<file path="config.mk">
export PLATFORM = ihp-sg13g2
export DESIGN_NAME = row_fetch
export DESIGN_NICKNAME = d
export VERILOG_FILES = /design/src/rtl/row_fetch.sv
export SDC_FILE = /design/constraint.sdc
export NUM_CORES = 1
export LEC_CHECK = 0
export BUFFER_PORTS_ARGS = -buffer_cell sg13g2_buf_4
export CORE_MARGIN = 18
export CORE_UTILIZATION = 27
export DETAILED_ROUTE_END_ITERATION = 16
export GPL_ROUTABILITY_DRIVEN = 0
export PLACE_DENSITY = 0.49
export SLEW_MARGIN = 10
export SYNTH_ARGS = -nofsm -noshare
export SYNTH_HDL_FRONTEND = slang
export SYNTH_SLANG_ARGS = --single-unit
export TNS_END_PERCENT = 50
</file>
<file path="constraint.sdc">
create_clock -name i_pixel_clk2 -period 2.7 [get_ports i_pixel_clk2]
set_input_delay 0.405 -clock i_pixel_clk2 [delete_from_list [all_inputs] [get_ports i_pixel_clk2]]
set_output_delay 0.405 -clock i_pixel_clk2 [all_outputs]
set_load 0.02 [all_outputs]
</file>
<file path="src/rtl/row_fetch.sv">
// row_fetch: burst-reads one display row of 8-bit palette indices from SDRAM into the
// video generator's 16-bit row buffer. Define ROW_FETCH_BYTESWAP_EN to swap each word's bytes.
module row_fetch #(
  parameter int WORDS_PER_ROW = 512,
  parameter int BURST_LEN     = 8,
  parameter int ROW_BASE      = 0,
  parameter int ADDR_W        = 22
) (
  input  logic              i_pixel_clk2,
  input  logic              i_reset,
  input  logic [10:0]       i_get_row,
  input  logic              i_start_buffer,
  output logic [8:0]        o_buffer_addr,
  output logic [15:0]       o_buffer_data,
  output logic              o_buffer_write,
  output logic              o_mem_req,
  output logic [ADDR_W-1:0] o_mem_addr,
  input  logic              i_mem_ack,
  input  logic              i_mem_data_valid,
  input  logic [15:0]       i_mem_data,
  output logic              o_busy,
  output logic              o_overrun
);

  // state  | meaning
  // S_IDLE | no fetch in progress, waiting for a request edge
  // S_REQ  | burst request raised, waiting for the controller's ack
  // S_DATA | receiving the accepted burst; beats written unless draining

  localparam int CNT_W  = 10;
  localparam int BEAT_W = (BURST_LEN > 1) ? $clog2(BURST_LEN) : 1;
  localparam logic [CNT_W-1:0]  LP_WORDS     = CNT_W'(WORDS_PER_ROW);
  localparam logic [BEAT_W-1:0] LP_LAST_BEAT = BEAT_W'(BURST_LEN - 1);

  typedef enum logic [1:0] {
    S_IDLE = 2'd0,
    S_REQ  = 2'd1,
    S_DATA = 2'd2
  } state_t;

  state_t              r_state;
  state_t              w_state_nxt;
  logic                r_sync1;
  logic                r_sync2;
  logic                r_sync_prev;
  logic [10:0]         r_row;
  logic [10:0]         w_row_nxt;
  logic [CNT_W-1:0]    r_cnt;
  logic [CNT_W-1:0]    w_cnt_nxt;
  logic [CNT_W-1:0]    w_cnt_inc;
  logic [BEAT_W-1:0]   r_beat;
  logic [BEAT_W-1:0]   w_beat_nxt;
  logic                r_drain;
  logic                w_drain_nxt;
  logic                w_write;
  logic                w_req;
  logic                w_last_beat;
  logic [ADDR_W-1:0]   r_mem_addr;
  logic [ADDR_W-1:0]   w_mem_addr_nxt;
  logic [8:0]          r_buf_addr;
  logic [15:0]         r_buf_data;
  logic                r_buf_write;
  logic                r_overrun;
  logic [15:0]         w_beat_data;

  assign w_req       = r_sync2 & ~r_sync_prev;
  assign w_cnt_inc   = r_cnt + 1'b1;
  assign w_last_beat = i_mem_data_valid && (r_beat == LP_LAST_BEAT);

`ifdef ROW_FETCH_BYTESWAP_EN
  assign w_beat_data = {i_mem_data[7:0], i_mem_data[15:8]};
`else
  assign w_beat_data = i_mem_data;
`endif

  // Row offset wraps modulo 2^ADDR_W by construction of the sized operands.
  assign w_mem_addr_nxt = ADDR_W'(ROW_BASE)
                        + ADDR_W'(w_row_nxt) * ADDR_W'(WORDS_PER_ROW)
                        + ADDR_W'(w_cnt_nxt);

  always_comb begin
    w_state_nxt = r_state;
    w_row_nxt   = r_row;
    w_cnt_nxt   = r_cnt;
    w_beat_nxt  = r_beat;
    w_drain_nxt = r_drain;
    w_write     = 1'b0;
    case (r_state)
      S_IDLE: begin
        if (w_req) begin
          w_state_nxt = S_REQ;
          w_row_nxt   = i_get_row;
          w_cnt_nxt   = '0;
          w_drain_nxt = 1'b0;
        end
      end
      S_REQ: begin
        if (w_req) begin
          w_row_nxt = i_get_row;
          w_cnt_nxt = '0;
        end
        if (i_mem_ack) begin
          w_state_nxt = S_DATA;
          w_beat_nxt  = '0;
          // an ack coinciding with a new request commits the old burst; drain it
          w_drain_nxt = w_req;
        end
      end
      S_DATA: begin
        if (i_mem_data_valid) begin
          w_write    = ~r_drain;
          w_beat_nxt = r_beat + 1'b1;
          if (!r_drain) w_cnt_nxt = w_cnt_inc;
        end
        if (w_req) begin
          w_row_nxt   = i_get_row;
          w_cnt_nxt   = '0;
          w_drain_nxt = 1'b1;
        end
        if (w_last_beat) begin
          w_beat_nxt  = '0;
          w_drain_nxt = 1'b0;
          if (r_drain || w_req)
            w_state_nxt = S_REQ;
          else if (w_cnt_inc == LP_WORDS)
            w_state_nxt = S_IDLE;
          else
            w_state_nxt = S_REQ;
        end
      end
      default: w_state_nxt = S_IDLE;
    endcase
  end

  always_ff @(posedge i_pixel_clk2 or posedge i_reset) begin
    if (i_reset) begin
      r_state     <= S_IDLE;
      r_sync1     <= 1'b0;
      r_sync2     <= 1'b0;
      r_sync_prev <= 1'b0;
      r_row       <= '0;
      r_cnt       <= '0;
      r_beat      <= '0;
      r_drain     <= 1'b0;
    end else begin
      r_state     <= w_state_nxt;
      r_sync1     <= i_start_buffer;
      r_sync2     <= r_sync1;
      r_sync_prev <= r_sync2;
      r_row       <= w_row_nxt;
      r_cnt       <= w_cnt_nxt;
      r_beat      <= w_beat_nxt;
      r_drain     <= w_drain_nxt;
    end
  end

  always_ff @(posedge i_pixel_clk2 or posedge i_reset) begin
    if (i_reset) begin
      r_mem_addr  <= '0;
      r_buf_addr  <= '0;
      r_buf_data  <= '0;
      r_buf_write <= 1'b0;
      r_overrun   <= 1'b0;
    end else begin
      if (w_state_nxt == S_REQ) r_mem_addr <= w_mem_addr_nxt;
      r_buf_write <= w_write;
      if (w_write) begin
        r_buf_addr <= r_cnt[8:0];
        r_buf_data <= w_beat_data;
      end
      if (w_req && (r_state != S_IDLE)) r_overrun <= 1'b1;
    end
  end

  assign o_mem_req      = (r_state == S_REQ);
  assign o_busy         = (r_state != S_IDLE);
  assign o_mem_addr     = r_mem_addr;
  assign o_buffer_addr  = r_buf_addr;
  assign o_buffer_data  = r_buf_data;
  assign o_buffer_write = r_buf_write;
  assign o_overrun      = r_overrun;

endmodule

</file>
<file path="ihp-sg13g2_excerpts/config.mk">
# Excerpt of ihp-sg13g2/config.mk
# A value set with ?= is a default, which the design's own settings replace.
export DONT_USE_CELLS += \
sg13g2_lgcp_1 \
sg13g2_sighold \
sg13g2_slgcp_1 \
sg13g2_dfrbp_2
export IO_PLACER_V ?= Metal2
export IO_PLACER_H ?= Metal3
export MIN_ROUTING_LAYER    ?= Metal2
export MAX_ROUTING_LAYER    ?= Metal5
</file>
<file path="ihp-sg13g2_excerpts/tech.lef">
# Excerpt of ihp-sg13g2/lef/sg13g2_tech.lef
LAYER Metal2
  TYPE ROUTING ;
  DIRECTION VERTICAL ;
  PITCH 0.48 ;
  WIDTH 0.20 ;
END Metal2
LAYER Metal3
  TYPE ROUTING ;
  DIRECTION HORIZONTAL ;
  PITCH 0.42 ;
  WIDTH 0.20 ;
END Metal3
LAYER Metal4
  TYPE ROUTING ;
  DIRECTION VERTICAL ;
  PITCH 0.48 ;
  WIDTH 0.20 ;
END Metal4
LAYER Metal5
  TYPE ROUTING ;
  DIRECTION HORIZONTAL ;
  PITCH 0.42 ;
  WIDTH 0.20 ;
END Metal5
# Excerpt of ihp-sg13g2/lef/sg13g2_stdcell.lef
SITE CoreSite
  CLASS CORE ;
  SIZE 0.48 BY 3.78 ;
END CoreSite
</file>
<file path="ihp-sg13g2_excerpts/setRC.tcl">
# Excerpt of ihp-sg13g2/setRC.tcl
# kohm/um and pF/um, for estimates until the routed wires are extracted.
set_layer_rc -layer Metal2 -resistance 2.53519E-03 -capacitance 1.69121E-04
set_layer_rc -layer Metal3 -resistance 1.54329E-03 -capacitance 1.82832E-04
set_layer_rc -layer Metal4 -resistance 6.31424E-04 -capacitance 1.66454E-04
set_layer_rc -layer Metal5 -resistance 6.84051E-04 -capacitance 8.57431E-05
set_wire_rc -signal -resistance 2.07259E-03 -capacitance 1.73072E-04
set_wire_rc -clock -resistance 2.48603E-03 -capacitance 1.44812E-04
</file>
<file path="ihp-sg13g2_excerpts/cells.lib">
/* Parts of the Liberty data used for synthesis and timing (excerpt, values as in the source).
   Cells: for some kinds of gate, the type with the most total area after synthesis of the first
   run. It also covers part of the worst setup path after synthesis of the first run. Delay tables
   are given for some arcs of that path. Everything else is left out. */
/* ihp-sg13g2/lib/sg13g2_stdcell_typ_1p20V_25C.lib */
library (sg13g2_stdcell_typ_1p20V_25C) {
  delay_model : table_lookup;
  capacitive_load_unit (1,pf);
  leakage_power_unit : "1pW";
  time_unit : "1ns";
  voltage_unit : "1V";
  nom_temperature : 25;
  nom_voltage : 1.2;
  operating_conditions (sg13g2_stdcell_typ_1p20V_25C) {
    process : 1;
    temperature : 25;
    voltage : 1.2;
  }
  lu_table_template (TIMING_DELAY_7x7ds1) {
    variable_1 : input_net_transition;
    variable_2 : total_output_net_capacitance;
  }
  cell (sg13g2_a21oi_1) {
    area : 9.072;
    cell_leakage_power : 114.477;
    pin (Y) {
      direction : "output";
      function : "!((A1*A2)+B1)";
      max_capacitance : 0.3;
    }
    pin (A1) {
      direction : "input";
      capacitance : 0.00301392;
    }
    pin (A2) {
      direction : "input";
      capacitance : 0.00304949;
    }
    pin (B1) {
      direction : "input";
      capacitance : 0.00287829;
    }
  }
  cell (sg13g2_buf_8) {
    area : 23.5872;
    pin (X) {
      direction : "output";
      function : "A";
      max_capacitance : 2.4;
      timing () {
        related_pin : "A";
        timing_sense : positive_unate;
        timing_type : combinational;
        cell_fall (TIMING_DELAY_7x7ds1) {
          index_1 ("0.0186, 0.0966, 0.174, 0.3294, 0.6408, 1.263, 2.5074");
          index_2 ("0.001, 0.1872, 0.312, 0.5184, 0.864, 1.44, 2.4");
          values ( \
            "0.0630408, 0.128584, 0.164302, 0.222447, 0.319423, 0.480942, 0.749679", \
            "0.100198, 0.166951, 0.202729, 0.260967, 0.357986, 0.519298, 0.787991", \
            "0.124937, 0.193854, 0.229647, 0.287936, 0.384826, 0.546217, 0.814808", \
            "0.160674, 0.234479, 0.270332, 0.328381, 0.425315, 0.58644, 0.855168", \
            "0.209615, 0.292884, 0.329405, 0.386781, 0.483137, 0.643491, 0.912004", \
            "0.270826, 0.368124, 0.405768, 0.465241, 0.5607, 0.720198, 0.98756", \
            "0.347584, 0.465706, 0.509064, 0.569767, 0.666411, 0.82741, 1.09411" \
          );
        }
      }
    }
    pin (A) {
      direction : "input";
      capacitance : 0.00856578;
    }
  }
  cell (sg13g2_dfrbpq_1) {
    area : 48.9888;
    cell_leakage_power : 510.516;
    pin (Q) {
      direction : "output";
      function : "IQ";
      max_capacitance : 0.3;
    }
    pin (CLK) {
      direction : "input";
      capacitance : 0.00276968;
    }
    pin (D) {
      direction : "input";
      capacitance : 0.00141962;
    }
    pin (RESET_B) {
      direction : "input";
      capacitance : 0.00508666;
    }
    ff (IQ,IQN) {
      clear : "RESET_B'";
      clocked_on : "CLK";
      next_state : "D";
    }
  }
  cell (sg13g2_mux2_1) {
    area : 18.144;
    cell_leakage_power : 246.339;
    pin (X) {
      direction : "output";
      function : "(!S*A0)+(S*A1)";
      max_capacitance : 0.3;
    }
    pin (A0) {
      direction : "input";
      capacitance : 0.00278055;
    }
    pin (A1) {
      direction : "input";
      capacitance : 0.00288461;
    }
    pin (S) {
      direction : "input";
      capacitance : 0.00505031;
    }
  }
  cell (sg13g2_nand2_1) {
    area : 7.2576;
    cell_leakage_power : 81.2456;
    pin (Y) {
      direction : "output";
      function : "!(A*B)";
      max_capacitance : 0.3;
    }
    pin (A) {
      direction : "input";
      capacitance : 0.00288593;
    }
    pin (B) {
      direction : "input";
      capacitance : 0.00297812;
    }
  }
  cell (sg13g2_nand3_1) {
    area : 9.072;
    pin (Y) {
      direction : "output";
      function : "!(A*B*C)";
      max_capacitance : 0.3;
      timing () {
        related_pin : "B";
        timing_sense : negative_unate;
        timing_type : combinational;
        cell_rise (TIMING_DELAY_7x7ds1) {
          index_1 ("0.0186, 0.0966, 0.174, 0.3294, 0.6408, 1.263, 2.5074");
          index_2 ("0.001, 0.0234, 0.039, 0.0648, 0.108, 0.18, 0.3");
          values ( \
            "0.0295372, 0.0930953, 0.136422, 0.208544, 0.327595, 0.527243, 0.85908", \
            "0.057047, 0.136423, 0.18092, 0.252667, 0.372284, 0.571684, 0.903882", \
            "0.0721303, 0.171405, 0.220565, 0.294749, 0.414805, 0.614123, 0.946171", \
            "0.0919035, 0.226326, 0.287454, 0.373062, 0.500542, 0.702267, 1.03455", \
            "0.116275, 0.306293, 0.388494, 0.499949, 0.652717, 0.873069, 1.21365", \
            "0.142293, 0.409546, 0.527117, 0.676919, 0.880621, 1.15463, 1.53984", \
            "0.164137, 0.535143, 0.703779, 0.922972, 1.20536, 1.57533, 2.06682" \
          );
        }
      }
    }
    pin (A) {
      direction : "input";
      capacitance : 0.00287977;
    }
    pin (B) {
      direction : "input";
      capacitance : 0.00300949;
    }
    pin (C) {
      direction : "input";
      capacitance : 0.00297917;
    }
  }
  cell (sg13g2_o21ai_1) {
    area : 9.072;
    cell_leakage_power : 126.64;
    pin (Y) {
      direction : "output";
      function : "!((A1+A2)*B1)";
      max_capacitance : 0.3;
    }
    pin (A1) {
      direction : "input";
      capacitance : 0.00337155;
    }
    pin (A2) {
      direction : "input";
      capacitance : 0.0033406;
    }
    pin (B1) {
      direction : "input";
      capacitance : 0.00320963;
    }
  }
}
</file>
### Word level (Yosys, flattened, before mapping)

Index checks and enable logic that the tools add are counted.

| cells by class | value |
|---|---|
| bitwise operators | 3 |
| reductions and logical operators | 11 |
| mux-type cells | 24 |
| add/subtract/negate cells | 3 |
| equality and inequality tests | 9 |

Operator list:

| kind | number |
|---|---|
| 10-bit two-way mux | 4 |
| 11-bit two-way mux | 2 |
| 20-bit by 10-bit adder with 21-bit output | 1 |
| 10-bit one-hot mux with 2 select lines | 1 |
| 10-bit by 1-bit adder with 10-bit output (second input constant) | 1 |
| 10-bit == test (second input constant) | 1 |
| 3-bit two-way mux | 3 |
| 1-bit two-way mux | 8 |
| 2-bit two-way mux | 3 |
| 3-bit != test (second input constant) | 2 |
| 2-bit one-hot mux with 3 select lines | 1 |
| 3-bit one-hot mux with 2 select lines | 1 |
| 2-bit by 1-bit == test with 1-bit output (second input constant) | 2 |
| 4-bit AND reduction | 1 |
| 2-bit nonzero test | 2 |
| 3-bit by 1-bit adder with 3-bit output (second input constant) | 1 |
| 3-bit == test (second input constant) | 1 |
| 1-bit one-hot mux with 3 select lines | 1 |
| 3-bit AND reduction | 1 |
| 3-bit nonzero test | 1 |
| 3-bit OR reduction | 1 |
| 2-bit == test (second input constant) | 1 |
| 1-bit logical AND | 2 |
| 2-bit zero test | 1 |
| 6 further kinds | 7 |

| storage, ports and cells | value |
|---|---|
| bits in registers | 79 |
| input bits | 32 |
| output and inout bits | 51 |
| word-level logic and storage cells | 63 |

### Depth between registers and ports, before layout

Gate-level depths: netlist of the first run.

| logic depth | value |
|---|---|
| depth in word-level cells | 7 |
| gate-level depth with buffers | 9 |

### Worst setup path after synthesis of the first run

OpenSTA, ideal clock, no wires.

| path | value |
|---|---|
| path type | input-to-reg |
| from | input port i_mem_data_valid |
| to | register r_mem_addr[15] (netlist: o_mem_addr[15]) |
| path slack | 1305 ps |
| path buffers | 2 |
| cell stages on the path | 8 |
| arrival | 1276 ps |
| library setup time | 119 ps |
| cells stage by stage | buf_8 inv_1 or4_1 nor3_2 nor2_2 buf_8 or4_1 nand3_1 |

| between the ends | value |
|---|---|
| longest elaborated chain between the ends | 4 |

RTL lines:

| what | line | source |
|---|---|---|
| start, declared | 19 | `input logic i_mem_data_valid,` |
| 10-bit two-way mux / 1-bit logical AND (equally long branches) | 110, 68 |  |
| 10-bit two-way mux / 2-bit two-way mux (equally long branches) | 115, 120 |  |
| 10-bit one-hot mux with 2 select lines / 2-bit one-hot mux with 3 select lines (equally long branches) | 88 | `case (r_state)` |
| 20-bit by 10-bit adder with 21-bit output / 2-bit by 1-bit == test with 1-bit output (equally long branches) | 79, 165 |  |
| end signal, assigned | 165 | `if (w_state_nxt == S_REQ) r_mem_addr <= w_mem_addr_nxt;` |
| end, declared | 58 | `logic [ADDR_W-1:0] r_mem_addr;` |

Several ways; a longest one is shown, not always the timed one.
A chain may end at the register's enable or synchronous reset.

### Final worst setup path of the first run

| path | value |
|---|---|
| from | register r_state[1] |
| to | register r_mem_addr[16] (netlist: o_mem_addr[16]) |

| between the ends | value |
|---|---|
| longest elaborated chain between the ends | 4 |

RTL lines:

| what | line | source |
|---|---|---|
| start, declared | 41 | `state_t r_state;` |
| start signal, assigned | 146 | `r_state <= w_state_nxt;` |
| 2-bit by 1-bit == test with 1-bit output, or another cell as far along | 88 |  |
| 2-bit OR reduction (no source line) / 3-bit OR reduction (equally long branches) | - |  |
| 10-bit one-hot mux with 2 select lines / 11-bit two-way mux (equally long branches) | - |  |
| 20-bit by 10-bit adder with 21-bit output | 79 | `+ ADDR_W'(w_cnt_nxt);` |

Several ways; a longest one is shown, not always the timed one.

### Cells and area after synthesis of the first run, for the excerpt's cell types

Cells by type:

| cell type | number | area (µm²) |
|---|---|---|
| dfrbpq_1 | 78 | 3821.1 |
| mux2_1 | 43 | 780.2 |
| o21ai_1 | 25 | 226.8 |
| nand2_1 | 22 | 159.7 |
| nand3_1 | 17 | 154.2 |
| a21oi_1 | 16 | 145.2 |
| buf_8 | 4 | 94.3 |
| types not in the excerpt (30) | 125 | 1277.0 |
| all cells | 330 | 6658.5 |

### Worst setup path after synthesis of the first run, arc by arc

OpenSTA, ideal clock, no wires.

| start of the path | value |
|---|---|
| path type | input-to-reg |
| arrival at the input port | 0.4050 ns |

Arc by arc:

| cell type | arc | transitions | slew at the input (ns) | load capacitance (pF) | arc delay (ns) |
|---|---|---|---|---|---|
| buf_8 | A to X | rise to rise | 0.0000 | 0.0270 | 0.0570 |
| inv_1 | A to Y | rise to fall | 0.0261 | 0.0112 | 0.0466 |
| or4_1 | B to X | fall to fall | 0.0411 | 0.0089 | 0.2197 |
| nor3_2 | B to Y | fall to rise | 0.0610 | 0.0127 | 0.1309 |
| nor2_2 | A to Y | rise to fall | 0.1248 | 0.0158 | 0.0858 |
| buf_8 | A to X | fall to fall | 0.0717 | 0.0332 | 0.0998 |
| or4_1 | B to X | fall to fall | 0.0296 | 0.0029 | 0.1925 |
| nand3_1 | B to Y | fall to rise | 0.0420 | 0.0014 | 0.0390 |

| end of the path | value |
|---|---|
| arrival | 1.2763 ns |
| data required time | 2.5808 ns |
| path slack | 1.3045 ns |

==> impl_metrics.toml, run 1 <==
[status]
outcome = "complete, but fails checks"
failed_checks = "fanout limit"

[cts]
cts_resized = 0
clk_root_buffer_cell = "buf_8"
hold_buffers = 0
clkTransAtPathRegs_ns = 0.03
htree_num_levels = 4
clkSinkCount = 78
cts_made_buffers = 17
cts_setup_buffers = 0
clock_latency_ns = 0.30
cts_tree = "built"
clock_path_buffers = 2

[sta]
holdWs_ns = 0.192
period_share_pct = 65.4
clock-skew-final_ns = 0.00615
tightest_slew_ns = 0.329
slew_headroom_pct = 86.9
hold_viol = 0
worst_slack_ns = 0.933
max_freq_mhz = 566
rsz0062_at_grt = "false"
fin_setup_tns_ns = 0
fin_crit_ns = 1.77
final_max_slew_viol_count = 0
drv_fanout = 1
setup_violations = 0

[logic_synthesis]
syn_area_sq_um = 6660
synth_top_cell_area_share_pct = 57.4
synthTopCellsByArea = "dfrbpq_1 (57%), mux2_1 (12%), o21ai_1 (3.4%), nand2_1 (2.4%), nand3_1 (2.3%)"
syn-instance-count = 330
ys_seq_area_share_pct = 57.4
ys_ff_latch = 78
synth_warnings = 1
syn_area_per_cell_sq_um = 20.2
synth_nets = 362
synth_top_area_cell = "dfrbpq_1"
synthFlopType = "dfrbpq_1"
ys_types = 37

[floorplan]
row_count = 41
core_area_sq_um = 24300
tap_cells = 0
start_util_pct = 27.5
die_area_sq_um = 37300
die_height_microns = 193
die_x_microns = 193
ioPinCount = 83

[power_and_ir_drop]
clkPwrFrac_pct = 28.9
power_frac_seq_pct = 49.2
p_switching_mw = 0.977
pwr-share-comb_pct = 21.9
cellInternalPower_mw = 3.38
p_sw_share_pct = 22.4
leakage_nw = 1040
power_density_nw_per_um2 = 507
finalPower_mw = 4.36
vdd.ir_drop.worst_uv = 5410

[setup_path]
cp_max_fo = 8
worst_path_max_delay_cell = "a221oi_1"
crit_type = "reg -> reg"
worstPathArrival_ns = 1.95
cp-start-kind = "flip-flop"
crit_chain = "buf_1 -> nand2_2 -> buf_1 -> a221oi_1 -> nor2_2 -> buf_1 -> or4_1 -> nand3_1"
max_stage_delay_ns = 0.31
cp-end-kind = "flip-flop"
startpoint = "r_state[1]"
required_ns = 2.88
regToRegSetupSlack_ns = 0.93
r2r-start = "r_state[1]"
path_common_cell = "buf_1"

[placement]
dp_hpwl_microns = 10500
place_area_sq_um = 7850
io_buffer_count = 81
pre_cts_slack_ns = 0.803
dp.cells = 426

[cells_and_area]
finalNetCount = 477
layout_commonest_cell = "buf_4"
drive_gt1_share_pct = 24.7
most-common-layout-cells = "buf_4 (81), dfrbpq_1 (78), mux2_1 (43)"
area_delta_synth_final_pct = 29.2
multi_input_area_sq_um = 2500
design_area_sq_um = 8610
utilization_pct = 35.5
diodes = 0
n_fill_cell = 1522
stdcell_count = 445
seqCellArea_sq_um = 3820

[detailed_routing]
firstDrtPassIters = 4
metal3_length_microns = 6860
drc = 0
metal4WireLength_microns = 166
vias = 2805
metal2Wirelength_microns = 6380
via_per_inst = 6.30
postRouteAntennaNets = 0
first_iter_violations = 138
wl_microns = 13400
drt-wirelength-per-cell_microns = 30.1

[flow_run]
drv_cap = 0

[grt]
grt_pass1_vias = 3047
grt_max_degree = 17
grt-ovfl-total = 0
grt_pass1_wl_microns = 20500
antenna_found_initial = 0
grtUsageTotal_pct = 4.99

[worst_hold_path]
min_from = "r_sync1"
hold_class = "reg -> reg"
==> Yosys cell counts, types with 8 or more instances <==
| library cell | n |
|---|---|
| and2_1 | 8 |
| dfrbpq_1 | 78 |
| nand2_1 | 22 |
| a22oi_1 | 8 |
| a21oi_1 | 16 |
| nor2_1 | 10 |
| inv_1 | 18 |
| mux2_1 | 43 |
| o21ai_1 | 25 |
| nand3_1 | 17 |
==> path summary, 6_finish.rpt <==
path                                          to  cells after the start
worst max register to register    o_mem_addr[16]                      8
min in group asynchronous       o_buffer_data[3]                      2
max in group asynchronous               r_cnt[9]                      5
worst min register to register           r_sync2                      0
worst min-delay path                     r_sync2                      0
worst max-delay path              o_mem_addr[16]                      8
==> critical path, delay by kind of cell, from the launching register on <==
kind | cells | cell delay, ns
buffers and inverters | 3 | 0.51
flip-flops | 1 | 0.26
AND/OR/NAND/NOR | 4 | 0.57
AO/OA/AOI/OAI | 1 | 0.31
==> logic make-up (layout without fill, tap and decap cells) <==
family          count (synthesis)  after routing  share of synthesized area [%]
mux                            43             43                           11.7
compound gates                 57             57                           8.52
xor+xnor                        4              4                          0.872
other cells                     1              1                          0.109
simple gates                  111            111                           16.5
buf+inv                        36            151                           4.90
flops                          78             78                           57.4
==> layer usage <==
metal	GRT usage (%)	part of all wire, %
Metal2	11.2	48
Metal3	8.91	51
Metal4	0.108	1.2
Metal5	0	0
==> layout make-up <==
type / instances / area share, %
Clock buffer: 17 / 8.71
Clock inverter: 2 / 0.127
Inverter: 19 / 1.22
Multi-Input combinational cell: 215 / 29.1
Sequential cell: 78 / 44.4
Tie cell: 1 / 0.0843
Timing Repair Buffer: 113 / 16.4
==> state kept, by name, indices dropped and copies added, names as in the netlist <==
signal / flops
r_drain: 1
r_beat: 3
r_sync_prev: 1
o_overrun: 1
o_mem_addr: 21
r_sync2: 1
r_sync1: 1
r_state: 2
o_buffer_data: 16
o_buffer_addr: 9
r_cnt: 10
o_buffer_write: 1
r_row: 11
==> power by group through the flow <==
stage / sequential [mW] / combinational (mW) / clock, mW
2_1_floorplan: 2.25 / 0.431 / 0
3_3_place_gp: 2.16 / 0.971 / 0
3_5_place_dp: 2.16 / 0.964 / 0
4_1_cts: 2.15 / 0.976 / 1.28
5_1_grt: 2.17 / 1.04 / 1.33
6_report: 2.14 / 0.954 / 1.26
Note: power is estimated with default switching activity, not from simulation.
==> inputs of run 2 (changes only) <==
--- a/config.mk
+++ b/config.mk
@@ -5,12 +5,13 @@
 export SDC_FILE = /design/constraint.sdc
 export NUM_CORES = 1
 export LEC_CHECK = 0
+export ABC_AREA = 1
 export BUFFER_PORTS_ARGS = -buffer_cell sg13g2_buf_4
 export CORE_MARGIN = 18
 export CORE_UTILIZATION = 27
 export DETAILED_ROUTE_END_ITERATION = 16
 export GPL_ROUTABILITY_DRIVEN = 0
-export PLACE_DENSITY = 0.49
+export PLACE_DENSITY = 0.5
 export SLEW_MARGIN = 10
 export SYNTH_ARGS = -nofsm -noshare
 export SYNTH_HDL_FRONTEND = slang
==> constraint.sdc (replaced) <==
create_clock -name i_pixel_clk2 -period 1.8 [get_ports i_pixel_clk2]
set_input_delay 0.27 -clock i_pixel_clk2 [delete_from_list [all_inputs] [get_ports i_pixel_clk2]]
set_output_delay 0.27 -clock i_pixel_clk2 [all_outputs]
set_load 0.02 [all_outputs]
==> run 2 against run 1 <==
The run still ends with fanout limit unresolved. Die area decreased by 6.8%. Largest power group unchanged. Design area decreased by 2.9%. Synthesized area decreased by 8.4%. Via count decreased by 8.3%. Clock skew increased by 0.00061 ns. First-iteration DRC count decreased by 30%. Wire length decreased by 9.7%. Sequential power increased by 52%. Fmax increased by 2.5%. Critical path depth increased by 5. Sequential cell count unchanged.
==> impl_metrics.toml, run 2 <==
[logic_synthesis]
synth_warnings = 1
synth_nets = 354
yosysMostFrequentCell = "dfrbpq_1"
ys_ff_latch = 78
synthTopCellsByArea = "dfrbpq_1 (63%), mux2_1 (8.0%), nor2_1 (4.3%), o21ai_1 (4.2%), a21oi_1 (3.7%)"
syn_area_sq_um = 6100
synth_top_area_cell = "dfrbpq_1"
synthTopCellsByCount = "dfrbpq_1 (78), inv_1 (41), nor2_1 (36), o21ai_1 (28), mux2_1 (27)"
synth_top_cell_area_share_pct = 62.6
syn_area_per_cell_sq_um = 18.9
ys_types = 26
ys_seq_area_share_pct = 62.6
synthFlopType = "dfrbpq_1"
syn-instance-count = 322

[flow_run]
drv_cap = 0

[power_and_ir_drop]
finalPower_mw = 6.69
leakage_nw = 918
power_density_nw_per_um2 = 801
vdd.ir_drop.worst_uv = 14600

[cells_and_area]
area_delta_synth_final_pct = 36.9
drive_gt1_share_pct = 26.0
most-common-layout-cells = "buf_4 (82), dfrbpq_1 (74), buf_1 (43)"
diodes = 0
finalNetCount = 493
largest_reg_flops = 21
n_fill_cell = 1382
layout_commonest_cell = "buf_4"
design_area_sq_um = 8350

[sta]
worst_slack_ns = 0.0765
rsz0062_at_grt = "true"
period_share_pct = 95.8
hold_viol = 0
drv_fanout = 1
clock-skew-final_ns = 0.00675
fin_crit_ns = 1.72
slew_headroom_pct = 89.2
max_freq_mhz = 580
final_max_slew_viol_count = 0
setup_violations = 0
tightest_slew_ns = 0.272

[cts]
clkSinkCount = 78
clock_latency_ns = 0.29
clkTransAtPathRegs_ns = 0.03
clock_path_buffers = 2
cts_made_buffers = 17
cts_tree = "built"
htree_num_levels = 4
clk_root_buffer_cell = "buf_8"

[placement]
dp_hpwl_microns = 9650
place_area_sq_um = 7520
pre_cts_slack_ns = 0.0734
io_buffer_count = 81

[floorplan]
core_area_sq_um = 22100
die_height_microns = 186
ioPinCount = 83
die_area_sq_um = 34700
die_x_microns = 186
start_util_pct = 27.6
row_count = 39
tap_cells = 0

[grt]
antenna_found_initial = 0
grt_max_degree = 17
grt_pass1_wl_microns = 19000
grtUsageTotal_pct = 4.93
grt-ovfl-total = 0
grt_pass1_vias = 2880

[detailed_routing]
firstDrtPassIters = 4
drt-wirelength-per-cell_microns = 26.3
wl_microns = 12100
drc = 0
via_per_inst = 5.58
postRouteAntennaNets = 0
first_iter_violations = 96
vias = 2572

[setup_path]
cp_max_fo = 3
r2r.worst_path.cells = 13
required_ns = 1.97
cp-start-kind = "flip-flop"
worstPathArrival_ns = 1.90
crit_type = "reg -> reg"
cp-end-kind = "flip-flop"

[worst_hold_path]
holdPathStages = 1
hold_class = "in -> reg"

[status]
failed_checks = "fanout limit"
outcome = "complete, but fails checks"
run 2: through the flow:
step | TNS (ns) | hold slack (ns) | util, % | cells
after global placement | 0 | 0.187 | 34.1 | 435
after global routing | -0.320 | 0.0399 | 37.8 | 461
after detailed placement | 0 | 0.185 | 34.1 | 435
after floorplan | -0.0908 | 0.184 | - | 322
after CTS | 0 | 0.0607 | 37.5 | 454
final | 0 | 0.0699 | 37.8 | 461
run 2: final cells by class:
| cell class | count | area [sq um] | share of cell area (%) |
|---|---|---|---|
| Clock inverter | 2 | 10.9 | 0.130 |
| Sequential cell | 78 | 3830 | 45.8 |
| Inverter | 45 | 261 | 3.13 |
| Tie cell | 1 | 7.26 | 0.0869 |
| Multi-Input combinational cell | 190 | 1970 | 23.5 |
| Clock buffer | 17 | 749 | 8.97 |
| Timing Repair Buffer | 128 | 1530 | 18.3 |
run 2: report_power, final:
group	switching (mW)	total, mW	internal [mW]
Clock	0.556	1.89	1.33
Sequential	0.186	3.26	3.07
Combinational	0.772	1.55	0.775
Total	1.51	6.69	5.18
run 2: cells by family after synthesis:
logic type      after synthesis  share of synthesized area, %
simple gates                100                          13.9
flops                        78                          62.6
compound gates               57                          8.71
buf+inv                      53                          5.20
mux                          27                          8.03
xor+xnor                      6                          1.43
other cells                   1                         0.119
run 2: repair_timing:
| action | 4_1_cts | 5_1_grt |
|---|---|---|
| setup buffers | 0 | 7 |
| hold buffers | 0 | 0 |
| endpoints found under the setup margin | 0 | 5 |
| resized for setup | 0 | 7 |
run 2: worst max-delay path: stages, from the launching register on:
cell	delay, ns
dfrbpq_2	0.19
nand3_1	0.13
nor3_2	0.14
nand2_2	0.08
nor2_2	0.07
nand2_1	0.05
nand2_1	0.06
nand4_1	0.15
nor3_2	0.14
nand4_1	0.19
nor3_2	0.16
nand3_1	0.14
nand3_1	0.06
nand2_1	0.04
run 2: final timing paths:
kind | startpoint | end | slack, ns
min reg2reg | r_sync1 | r_sync2 | 0.19
max reg2reg | r_cnt[4] | o_mem_addr[19] | 0.08
max in group asynchronous | i_reset | o_buffer_data[3] | 1.07
max | r_cnt[4] | o_mem_addr[19] | 0.08
min in group asynchronous | i_reset | r_row[5] | 0.41
min | i_start_buffer | r_sync1 | 0.07
run 2: layer usage:
| layer | vias to the layer above | GRT usage, % | wire length, microns |
|---|---|---|---|
| Metal5 | - | 0 | 0 |
| Metal4 | 0 | 0 | 86 |
| Metal3 | 20 | 8.88 | 6120 |
| Metal2 | 1148 | 11.0 | 5910 |
| Metal1 | 1404 | - | - |
==> inputs of run 3 (changes only) <==
--- a/config.mk
+++ b/config.mk
@@ -11,7 +11,7 @@
 export CORE_UTILIZATION = 27
 export DETAILED_ROUTE_END_ITERATION = 16
 export GPL_ROUTABILITY_DRIVEN = 0
-export PLACE_DENSITY = 0.5
+export PLACE_DENSITY = 0.53
 export SLEW_MARGIN = 10
 export SYNTH_ARGS = -nofsm -noshare
 export SYNTH_HDL_FRONTEND = slang
==> constraint.sdc (replaced) <==
create_clock -name i_pixel_clk2 -period 1.8 [get_ports i_pixel_clk2]
set_input_delay 0.18 -clock i_pixel_clk2 [delete_from_list [all_inputs] [get_ports i_pixel_clk2]]
set_output_delay 0.18 -clock i_pixel_clk2 [all_outputs]
set_load 0.02 [all_outputs]
==> run 3 against run 2 <==
The run still ends with fanout limit unresolved. Power about the same. Clock skew increased by 0.0072 ns. Largest cell class unchanged. Via count increased by 3.5%. Global-route usage about the same. Wire length about the same. Non-clock buffer count increased by 6. Critical path depth unchanged. Critical endpoint is now o_mem_addr[18]. First-iteration DRC count increased by 9.4%. Sequential cell count unchanged. Hold slack improved by 0.0071 ns.
==> impl_metrics.toml, run 3 (same netlist as run 2, synthesis figures left out) <==
[status]
outcome = "complete, but fails checks"
failed_checks = "fanout limit"

[cells_and_area]
layout_commonest_cell = "buf_4"
diodes = 0
largest_reg_flops = 21
utilization_pct = 38.2
area_delta_synth_final_pct = 38.1
most-common-layout-cells = "buf_4 (81), dfrbpq_1 (74), buf_1 (47)"
finalNetCount = 499
stdcell_count = 467
drive_gt1_share_pct = 26.3
n_fill_cell = 1374

[sta]
rsz0062_at_grt = "true"
max_freq_mhz = 572
period_share_pct = 97.2
final_max_slew_viol_count = 0
drv_fanout = 1
tightest_slew_ns = 0.270
slew_headroom_pct = 89.2
setup_violations = 0
fin_setup_tns_ns = 0
fin_crit_ns = 1.75
clock-skew-final_ns = 0.0140
hold_viol = 0

[floorplan]
die_x_microns = 186
row_count = 39
ioPinCount = 83
core_area_sq_um = 22100
die_height_microns = 186
die_area_sq_um = 34700
tap_cells = 0
start_util_pct = 27.6

[power_and_ir_drop]
finalPower_mw = 6.69
leakage_nw = 916
power_density_nw_per_um2 = 794
vdd.ir_drop.worst_uv = 5630

[detailed_routing]
wl_microns = 12100
via_per_inst = 5.70
drt-wirelength-per-cell_microns = 25.9
firstDrtPassIters = 4
postRouteAntennaNets = 0
vias = 2662
first_iter_violations = 105
drc = 0

[cts]
clkTransAtPathRegs_ns = 0.03
cts_tree = "built"
clk_root_buffer_cell = "buf_8"
cts_made_buffers = 17
clkSinkCount = 78
htree_num_levels = 4
clock_path_buffers = 2
clock_latency_ns = 0.29

[worst_hold_path]
hold_class = "in -> reg"

[setup_path]
cp-end-kind = "flip-flop"
cp-start-kind = "flip-flop"
required_ns = 1.97
worstPathArrival_ns = 1.92
cp_max_fo = 4
crit_type = "reg -> reg"

[grt]
grt_pass1_wl_microns = 18700
grt_pass1_vias = 2899
antenna_found_initial = 0
grt-ovfl-total = 0
grtUsageTotal_pct = 4.89
grt_max_degree = 17

[flow_run]
drv_cap = 0

[placement]
dp_hpwl_microns = 9590
dp.cells = 437
io_buffer_count = 81
## run 3: per-layer routing
metal | wire length (microns) | vias up | track usage [%]
Metal5 | 0 | - | 0
Metal4 | 329 | 0 | 0
Metal3 | 6200 | 47 | 8.75
Metal2 | 5570 | 1198 | 11.0
Metal1 | - | 1417 | -
## run 3: worst max-delay path: stages, from the launching register on
cell and delay, ns:
dfrbpq_1 0.21, nand3_1 0.14, nor3_2 0.15, nand2_2 0.08, nor2_2 0.08, nand2_2 0.05, nand2_2 0.04, nand4_1 0.14
nor3_2 0.15, nand4_1 0.19, nor3_2 0.15, buf_1 0.10, xnor2_1 0.08, a21oi_1 0.06
## run 3: final timing paths
| kind | startpoint | endpoint | slack (ns) | cells after the start |
|---|---|---|---|---|
| hold reg to reg | r_sync1 | r_sync2 | 0.20 | 0 |
| min in group asynchronous | i_reset | r_row[6] | 0.21 | 2 |
| max in group asynchronous | i_reset | o_mem_addr[9] | 1.05 | 4 |
| hold / removal | i_mem_data[13] | o_buffer_data[13] | 0.08 | 2 |
| setup / recovery | r_cnt[3] | o_mem_addr[18] | 0.05 | 13 |
| setup reg to reg | r_cnt[3] | o_mem_addr[18] | 0.05 | 13 |
## run 3: report_power, final
group	total [mW]	switching [mW]	internal, mW
registers	3.25	0.184	3.07
logic	1.55	0.776	0.776
clock network	1.89	0.554	1.33
total	6.69	1.51	5.18
## run 3: layout make-up
type	count	area [sq um]	share of cell area [%]
inverter	45	259	3.08
sequential	78	3830	45.4
tie	1	7.26	0.0861
clock buffer	17	749	8.89
multi-input combinational	190	1980	23.5
clock inverter	2	10.9	0.129
timing repair buffer	134	1590	18.9
## run 3: metrics by stage
stage / hold WS (ns) / area (sq um) / setup WS (ns)
after floorplan: 0.184 / 6100 / -0.0484
after global placement: 0.186 / 7540 / 0.129
after detailed placement: 0.188 / 7540 / 0.0997
after CTS: 0.0594 / 8320 / 0.106
after global routing: 0.0393 / 8430 / -0.107
final: 0.0770 / 8430 / 0.0508
## run 3: what timing repair did
item	CTS	global route
hold buffers	1	0
endpoints found under the setup margin	0	6
setup buffers	0	10
endpoints found under the hold margin	1	0
resized for setup	0	11
